<file path="config.mk">
export PLATFORM = ihp-sg13g2
export DESIGN_NAME = sid_pot_scan
export DESIGN_NICKNAME = d
export VERILOG_FILES = /design/src/rtl/sid_pot_scan.sv
export SDC_FILE = /design/constraint.sdc
export NUM_CORES = 1
export LEC_CHECK = 0
export BUFFER_PORTS_ARGS = -buffer_cell sg13g2_buf_2
export CAP_MARGIN = 20
export CORE_AREA = 18 18 125 128
export DETAILED_ROUTE_END_ITERATION = 7
export DIE_AREA = 0 0 143 146
export SLEW_MARGIN = 5
export SYNTH_ARGS = -nofsm -noshare
export SYNTH_HDL_FRONTEND = slang
export SYNTH_SLANG_ARGS = --single-unit
</file>
<file path="constraint.sdc">
create_clock -name CLK -period 2 [get_ports CLK]
set_input_delay 0.1 -clock CLK [delete_from_list [all_inputs] [get_ports CLK]]
set_output_delay 0.1 -clock CLK [all_outputs]
set_load 0.01 [all_outputs]
</file>
<file path="src/rtl/sid_pot_scan.sv">
// sid_pot_scan -- SID paddle (POTX/POTY) scan controller.
//
// Runs every pot channel in lockstep through a discharge phase and a
// charge-timing phase. Both phases are 256 phi2 ticks long. The first rise
// seen on each synchronized pad during the timing phase is latched into a
// shadow register. All channels are committed together in a one-CLK COMMIT
// state, which also pulses UPDATE.
//
// Ports:
//   CLK      system clock, rising edge
//   RST_N    asynchronous active-low reset
//   CLKen    phi2 tick, one CLK wide; every phase count advances on it
//   ENABLE   scan enable; low parks all channels discharged (IDLE)
//   POT_IN   raw pad inputs, asynchronous to CLK
//   POT_OE   1 = pull pad to ground, 0 = release pad
//   RD_SEL   channel select for RD_DATA
//   RD_DATA  committed value of the selected channel; 8'h00 when out of range
//   UPDATE   one-CLK pulse while the COMMIT state is active
//   TIMEOUT  per channel; 1 = last committed window saw no rise
module sid_pot_scan #(
  parameter int NUM_POTS = 2,
  parameter int SEL_W    = 1
) (
  input  logic                CLK,
  input  logic                RST_N,
  input  logic                CLKen,
  input  logic                ENABLE,
  input  logic [NUM_POTS-1:0] POT_IN,
  output logic [NUM_POTS-1:0] POT_OE,
  input  logic [SEL_W-1:0]    RD_SEL,
  output logic [7:0]          RD_DATA,
  output logic                UPDATE,
  output logic [NUM_POTS-1:0] TIMEOUT
);

  typedef enum logic [1:0] {
    S_IDLE,
    S_DISCHARGE,
    S_SAMPLE,
    S_COMMIT
  } state_t;

  state_t                   state_q;
  logic [7:0]               cnt_q;
  logic [NUM_POTS-1:0]      sync1_q;
  logic [NUM_POTS-1:0]      sync2_q;
  logic [NUM_POTS-1:0]      cap_q;
  logic [NUM_POTS-1:0]      cap_d;
  logic [NUM_POTS-1:0][7:0] shadow_q;
  logic [NUM_POTS-1:0][7:0] shadow_d;
  logic [NUM_POTS-1:0][7:0] commit_q;
  logic [NUM_POTS-1:0]      oe_q;
  logic [NUM_POTS-1:0]      timeout_q;
  logic                     update_q;
  logic                     last_tick;

  assign last_tick = (cnt_q == 8'hFF);

  // First-rise capture for the current tick. Already-captured channels keep
  // their value, so a drop and re-rise inside one window is ignored.
  always_comb begin
    cap_d    = cap_q;
    shadow_d = shadow_q;
    for (int i = 0; i < NUM_POTS; i++) begin
      if (!cap_q[i] && sync2_q[i]) begin
        cap_d[i]    = 1'b1;
        shadow_d[i] = cnt_q;
      end
    end
  end

  // Shadow values are data only. They are cleared on entry to SAMPLE and
  // only read behind cap_q, so they need no reset.
  always_ff @(posedge CLK) begin
    if (state_q == S_DISCHARGE && CLKen && last_tick) begin
      shadow_q <= '0;
    end else if (state_q == S_SAMPLE && CLKen) begin
      shadow_q <= shadow_d;
    end
  end

  always_ff @(posedge CLK or negedge RST_N) begin
    if (!RST_N) begin
      state_q   <= S_DISCHARGE;
      cnt_q     <= 8'h00;
      sync1_q   <= '0;
      sync2_q   <= '0;
      cap_q     <= '0;
      commit_q  <= '0;
      oe_q      <= '1;
      timeout_q <= '0;
      update_q  <= 1'b0;
    end else begin
      sync1_q  <= POT_IN;
      sync2_q  <= sync1_q;
      update_q <= 1'b0;
      unique case (state_q)
        S_IDLE: begin
          cnt_q <= 8'h00;
          oe_q  <= '1;
          if (ENABLE) state_q <= S_DISCHARGE;
        end
        S_DISCHARGE: begin
          if (!ENABLE) begin
            state_q <= S_IDLE;
            cnt_q   <= 8'h00;
            oe_q    <= '1;
          end else if (CLKen) begin
            // The 8-bit counter wraps 255 -> 0 on the phase change.
            cnt_q <= cnt_q + 8'd1;
            if (last_tick) begin
              cap_q   <= '0;
              oe_q    <= '0;
              state_q <= S_SAMPLE;
            end
          end
        end
        S_SAMPLE: begin
          if (!ENABLE) begin
            state_q <= S_IDLE;
            cnt_q   <= 8'h00;
            oe_q    <= '1;
          end else if (CLKen) begin
            cnt_q <= cnt_q + 8'd1;
            cap_q <= cap_d;
            if (last_tick) begin
              // Commit uses this tick's capture result, so a rise at
              // count 255 is committed. Committing on entry to COMMIT
              // makes RD_DATA/TIMEOUT change on the edge that raises UPDATE.
              for (int i = 0; i < NUM_POTS; i++) begin
                commit_q[i] <= cap_d[i] ? shadow_d[i] : 8'hFF;
              end
              timeout_q <= ~cap_d;
              update_q  <= 1'b1;
              oe_q      <= '1;
              state_q   <= S_COMMIT;
            end
          end
        end
        S_COMMIT: begin
          // A CLKen that arrives in this cycle is intentionally dropped.
          cnt_q   <= 8'h00;
          oe_q    <= '1;
          state_q <= ENABLE ? S_DISCHARGE : S_IDLE;
        end
        default: begin
          state_q <= S_IDLE;
          cnt_q   <= 8'h00;
          oe_q    <= '1;
        end
      endcase
    end
  end

  always_comb begin
    RD_DATA = 8'h00;
    for (int i = 0; i < NUM_POTS; i++) begin
      if (32'(RD_SEL) == i) RD_DATA = commit_q[i];
    end
  end

  assign POT_OE  = oe_q;
  assign UPDATE  = update_q;
  assign TIMEOUT = timeout_q;

endmodule

</file>
==> metrics.cfg, run 1 <==
[status]
status = completed

[yosys]
synth_cells = 236
seq_area_frac_synth = 0.573
syn_area_per_cell_um2 = 18.8
synthSimpleGateAreaFrac = 0.141
synth_top_area_cell = dfrbpq_1
yosys-top-cells-count = dfrbpq_1 (52), a21oi_1 (27), o21ai_1 (26)
synth_comb_area_leader = simple AND/OR/NAND/NOR gates
synth.area.mux_share = 0.0980
synth_warnings = 1
synth_xor_area_frac = 0.0229
synth.ff_latch_count = 52
synth_compound_area_frac = 0.114
yosysMostFrequentCell = dfrbpq_1
synth_top_area_share = 0.573
synthFlopType = dfrbpq_1
synth_area_leaders = dfrbpq_1 (57%), mux2_1 (9.8%), a21oi_1 (5.5%)
synth.distinct_cells = 24
syn_area_um2 = 4440

[min_path]
hp-class = in -> reg
holdCritStartpoint = ENABLE
hold_depth = 2
whs_endpoint = state_q[0]$_DFFE_PN1P_

[route]
via_per_inst = 5.74
num_vias = 1665
antenna_left = 0
drt-pass1-iter-count = 4
wl_metal2_um = 3330
routed-wl-metal4_um = 58
metal3WireLength_um = 3340
postRouteWirelength_um = 6730
top_layer_used = Metal4
dr.first_iter.drc_count = 75
wire_per_inst_um = 23.2
drc = 0

[worst_setup_path]
start_kind = flop
critPathSlowestCell = nand4_1
r2r_cells = 5
crit_fanout = 7
crit_required_ns = 2.12
cp.arrival_ns = 1.53
worst_setup_path_end_kind = flop
cp_num_buf_inv = 1
reg2reg_slack_ns = 0.59
path_cells = and4_1, nand4_1, buf_1, o21ai_1, nand2_1
cpPeakStageDelay_ns = 0.40
rr_startpoint = cnt_q[0]$_DFFE_PN0P_
crit_family = simple AND/OR/NAND/NOR gates
r2r-end = cap_q[1]$_DFFE_PN0P_
critPathKind = reg -> reg

[power]
p_total_uw = 1850
p_int_uw = 1590
p_comb_frac = 0.027
p_per_area_nw_per_um2 = 378
vdd_drop_max_mv = 2.11
p_switching_uw = 256
p_seq_frac = 0.761
p_leak_uw = 0.416
pwr-share-clk = 0.212
sw_frac_of_total = 0.138

[clock_network]
cts_max_level = 3
cts_tree = done
cts_resized = 0
clk_path_buf_depth = 2
cts.sink_count = 52
clkTransAtPathRegs_ns = 0.05
clockRootBuffer = buf_4
cts_setup_buffers = 0
cts-buffers-inserted = 9
cts-hold-fix-buffers = 2
insertion_delay_ns = 0.24

[place]
numPortBuffers = 19
gp_congestion = 0.459
placement.cell_area_um2 = 4710
dpl.hpwl_um = 5010

[sta]
rsz0062_at_grt = no
period_minus_slack_ns = 1.41
period_share = 0.706
setup_violations = 0
slew_headroom = 0.826
fin_skew_ns = 0.00880
tightestPinTransition_ns = 0.437
drv_fanout = 0
max_freq_mhz = 708
hold_violations = 0
holdWs_ns = 0.0570
fin_tns_setup_ns = 0
slew_violations = 0

[die]
nWellTaps = 0
io_pins = 20
die-area_um2 = 20900
core-area_um2 = 11300
num_rows = 28
initial_core_util = 0.394
die_y_um = 146
die_w_um = 143

[final_layout]
n_fill_cell = 693
final_area_um2 = 4900
area_growth_pct = 10.2
final_nets = 295
utilization = 0.434
drive_gt1_frac = 0.107
num_antenna_cells = 0

[job]
max_cap_violations = 0

[global_route]
gr-usage-all-layers = 0.0464
antenna_found_initial = 0
grt-ovfl-total = 0
grt_pass1_vias = 1767
grt_first_pass_wirelength_um = 10700
grt_max_degree = 9

==> per-layer routing <==
| layer | vias up | GRT usage |
|---|---|---|
| Metal4 | 0 | 0 |
| Metal5 | - | 0 |
| Metal1 | 934 | - |
| Metal3 | 9 | 0.0822 |
| Metal2 | 722 | 0.105 |
==> flip-flops by register name, indices dropped and copies added, names as in the netlist <==
name      count
state_q       2
commit_q     16
POT_OE        1
cnt_q         8
UPDATE        1
shadow_q     16
sync1_q       2
cap_q         2
sync2_q       2
TIMEOUT       2
==> area by class of cell <==
| cell class | count | area [um^2] | share of cell area |
|---|---|---|---|
| Sequential cell | 52 | 2550 | 0.520 |
| Clock inverter | 4 | 21.8 | 0.00444 |
| Multi-Input combinational cell | 157 | 1670 | 0.341 |
| Clock buffer | 9 | 131 | 0.0267 |
| Timing Repair Buffer | 41 | 352 | 0.0719 |
| Tie cell | 16 | 116 | 0.0237 |
| Inverter | 11 | 59.9 | 0.0122 |
==> worst max-delay path by stage <==
stage	start	slack (ns)	cells after the start	to
3_3_place_gp	cnt_q[0]$_DFFE_PN0P_	0.64	5	cap_q[1]$_DFFE_PN0P_
4_1_cts	cnt_q[0]$_DFFE_PN0P_	0.59	5	TIMEOUT[0]$_DFFE_PN0P_
2_1_floorplan	cnt_q[0]$_DFFE_PN0P_	0.97	6	TIMEOUT[0]$_DFFE_PN0P_
6_report	cnt_q[0]$_DFFE_PN0P_	0.59	5	cap_q[1]$_DFFE_PN0P_
5_1_grt	cnt_q[0]$_DFFE_PN0P_	0.45	5	TIMEOUT[1]$_DFFE_PN0P_
3_5_place_dp	cnt_q[0]$_DFFE_PN0P_	0.60	5	TIMEOUT[0]$_DFFE_PN0P_
==> layout by cell type, fill, tap and decap left out <==
cell type and n:
nand2_1 21, o21ai_1 26, a21oi_1 27, xnor2_1 7, nor4_1 1, nor2_1 8
inv_1 15, dlygate4sd3_1 2, buf_4 9, and2_1 18, nand4_1 6, nor3_1 2
nand3_1 5, a21o_1 2, dfrbpq_1 52, nor2_2 1, buf_1 19, and3_1 1
buf_2 20, nand2b_1 5, and4_1 2, nor3_2 1, tiehi 16, mux2_1 24
==> per-stage QoR <==
stage / instances / setup slack (ns)
after floorplan: 251 / 0.970
after global placement: 275 / 0.641
after detailed placement: 275 / 0.603
after CTS: 290 / 0.594
after global routing: 290 / 0.451
final: 290 / 0.587
==> cell families (layout without fill, tap and decap cells) <==
kind of cell    count (synthesis)  after routing
flops                          52             52
buf+inv                        26             65
xor+xnor                        7              7
compound gates                 55             55
other cells                     1             16
simple gates                   71             71
mux                            24             24
==> power groups by stage <==
stage / logic (uW) / registers [uW] / clock network (uW)
final: 49.1 / 1410 / 392
after global routing: 55.4 / 1410 / 445
after CTS: 49.4 / 1410 / 408
after detailed placement: 46.9 / 1430 / 0
after global placement: 46.4 / 1430 / 0
after floorplan: 25.5 / 1430 / 0
Power figures use the tool's default switching activity.
==> inputs of run 2 (changes only) <==
- clock period: 2 -> 1.5 ns (I/O delays scaled with it)
==> run 2 against run 1 <==
Register-to-register slack lost 0.39 ns. Flip-flop and latch count unchanged. Fmax up 8.4%. Cell count increased by 1.0%. Design area increased by 0.59%. Largest cell class unchanged.
==> metrics.cfg, run 2 (synthesis gave the netlist of run 1 again) <==
[die]
io_pins = 20  ; unchanged
initial_core_util = 0.394  ; unchanged
die-area_um2 = 20900  ; unchanged
die_y_um = 146  ; unchanged
nWellTaps = 0  ; unchanged
num_rows = 28  ; unchanged
die_w_um = 143  ; unchanged
core-area_um2 = 11300  ; unchanged

[worst_setup_path]
crit_family = simple AND/OR/NAND/NOR gates  ; unchanged
cpPeakStageDelay_ns = 0.28  ; was 0.40 ns
crit_required_ns = 1.61  ; was 2.12 ns
critPathKind = reg -> reg  ; unchanged
start_kind = flop  ; unchanged
path_cells = and4_1, nand4_1, buf_2, buf_4, o21ai_1  ; was and4_1, nand4_1, buf_1, o21ai_1, nand2_1
cp_num_buf_inv = 2  ; was 1
crit_fanout = 8  ; was 7
worst_setup_path_end_kind = flop  ; unchanged
critPathSlowestCell = nand4_1  ; unchanged
cp.arrival_ns = 1.41  ; was 1.53 ns

[clock_network]
clk_path_buf_depth = 2  ; unchanged
clkTransAtPathRegs_ns = 0.06  ; was 0.05 ns
clockRootBuffer = buf_4  ; unchanged
cts.sink_count = 52  ; unchanged
cts-buffers-inserted = 9  ; unchanged
cts_resized = 0  ; unchanged
cts_max_level = 3  ; unchanged
cts_tree = done  ; unchanged
cts_setup_buffers = 0  ; unchanged
insertion_delay_ns = 0.24  ; about the same

[place]
gp_congestion = 0.460  ; was 0.459
dpl.hpwl_um = 5160  ; was 5010 um
place_inst = 278  ; was 275
placement.cell_area_um2 = 4740  ; was 4710 um^2
numPortBuffers = 19  ; unchanged

[sta]
tightestPinTransition_ns = 0.329  ; was 0.437 ns
fin_skew_ns = 0.00829  ; was 0.00880 ns
period_share = 0.869  ; was 0.706
holdWs_ns = 0.0233  ; was 0.0570 ns
period_minus_slack_ns = 1.30  ; was 1.41 ns
slew_headroom = 0.869  ; was 0.826
slew_violations = 0  ; unchanged
drv_fanout = 0  ; unchanged
hold_violations = 0  ; unchanged
rsz0062_at_grt = no  ; unchanged
max_freq_mhz = 767  ; was 708 MHz
fin_tns_setup_ns = 0  ; unchanged
setup_violations = 0  ; unchanged

[global_route]
grt-ovfl-total = 0  ; unchanged
grt_max_degree = 9  ; unchanged
grt_pass1_vias = 1844  ; was 1767
antenna_found_initial = 0  ; unchanged
gr-usage-all-layers = 0.0484  ; was 0.0464
grt_first_pass_wirelength_um = 11200  ; was 10700 um

[route]
drt-pass1-iter-count = 4  ; unchanged
metal3WireLength_um = 3420  ; was 3340 um
wl_metal2_um = 3390  ; was 3330 um
dr.first_iter.drc_count = 151  ; was 75
antenna_left = 0  ; unchanged
num_vias = 1710  ; was 1665
postRouteWirelength_um = 6860  ; was 6730 um
via_per_inst = 5.84  ; was 5.74
wire_per_inst_um = 23.4  ; was 23.2 um
routed-wl-metal4_um = 55  ; was 58 um
drc = 0  ; unchanged

[power]
sw_frac_of_total = 0.143  ; was 0.138
p_total_uw = 2480  ; was 1850 uW
vdd_drop_max_mv = 3.66  ; was 2.11 mV
p_seq_frac = 0.758  ; was 0.761
p_leak_uw = 0.417  ; was 0.416 uW
p_comb_frac = 0.027  ; about the same
p_int_uw = 2120  ; was 1590 uW
p_switching_uw = 354  ; was 256 uW
pwr-share-clk = 0.215  ; was 0.212
p_per_area_nw_per_um2 = 503  ; was 378 nW/um^2

[final_layout]
top_regs = commit_q: 16 flops, shadow_q: 16 flops, cnt_q: 8 flops  ; unchanged
area_growth_pct = 10.9  ; was 10.2%
final_area_um2 = 4930  ; was 4900 um^2
layout_common_cells = dfrbpq_1 (52), a21oi_1 (27), o21ai_1 (26)  ; unchanged
final_cells = 293  ; was 290
drive_gt1_frac = 0.109  ; was 0.107
layout_commonest_cell = dfrbpq_1  ; unchanged
n_fill_cell = 687  ; was 693
num_antenna_cells = 0  ; unchanged
final_nets = 298  ; was 295

[job]
max_cap_violations = 0  ; unchanged

[status]
status = completed  ; unchanged

[min_path]
hp-class = in -> reg  ; unchanged

## run 2: worst register-to-register path: stages (launching register included)
cell and delay [ns]:
dfrbpq_1 0.25, and4_1 0.28, nand4_1 0.28, buf_2 0.18, buf_4 0.10, o21ai_1 0.08
## run 2: power groups by stage
stage,combinational [uW],clock [uW],sequential (uW)
floorplan,34.0,0,1900
global placement,62.9,0,1900
detailed placement,63.4,0,1910
CTS,66.8,553,1880
global route,74.5,605,1870
finish,66.2,534,1880
## run 2: repair_timing
action,CTS,global route
endpoints found under the setup margin,0,0
endpoints found under the hold margin,2,0
hold buffers,2,0
## run 2: final timing paths
kind | start | to | slack (ns) | cells past startpoint
max in group asynchronous | RST_N | cnt_q[5]$_DFFE_PN0P_ | 0.95 | 3
hold reg to reg | sync1_q[1]$_DFF_PN0_ | sync2_q[1]$_DFF_PN0_ | 0.20 | 0
min in group asynchronous | RST_N | commit_q[11]$_DFFE_PN0P_ | 0.07 | 1
hold / removal | ENABLE | state_q[0]$_DFFE_PN1P_ | 0.02 | 2
setup / recovery | cnt_q[0]$_DFFE_PN0P_ | commit_q[2]$_DFFE_PN0P_ | 0.20 | 5
setup reg to reg | cnt_q[0]$_DFFE_PN0P_ | commit_q[2]$_DFFE_PN0P_ | 0.20 | 5
## run 2: stage by stage
stage | utilization | setup slack [ns]
6_report | 0.437 | 0.197
5_1_grt | 0.437 | 0.0720
4_1_cts | 0.437 | 0.179
3_5_place_dp | 0.421 | 0.191
3_3_place_gp | 0.421 | 0.244
2_1_floorplan | - | 0.470
## run 2: layer usage
| metal | track usage | share of wire | vias to the layer above |
|---|---|---|---|
| Metal3 | 0.0830 | 0.50 | 8 |
| Metal5 | 0 | 0 | - |
| Metal4 | 0 | 0.0080 | 0 |
| Metal1 | - | - | 946 |
| Metal2 | 0.113 | 0.49 | 756 |
## run 2: layout make-up
type                    instances  area, um^2  area share
clock buffers                   9         131      0.0265
tie cells                      16         116      0.0236
multi-input cells             157        1670       0.339
clock inverters                 4        21.8     0.00442
repair buffers                 44         381      0.0773
flip-flops and latches         52        2550       0.517
inverters                      11        59.9      0.0122
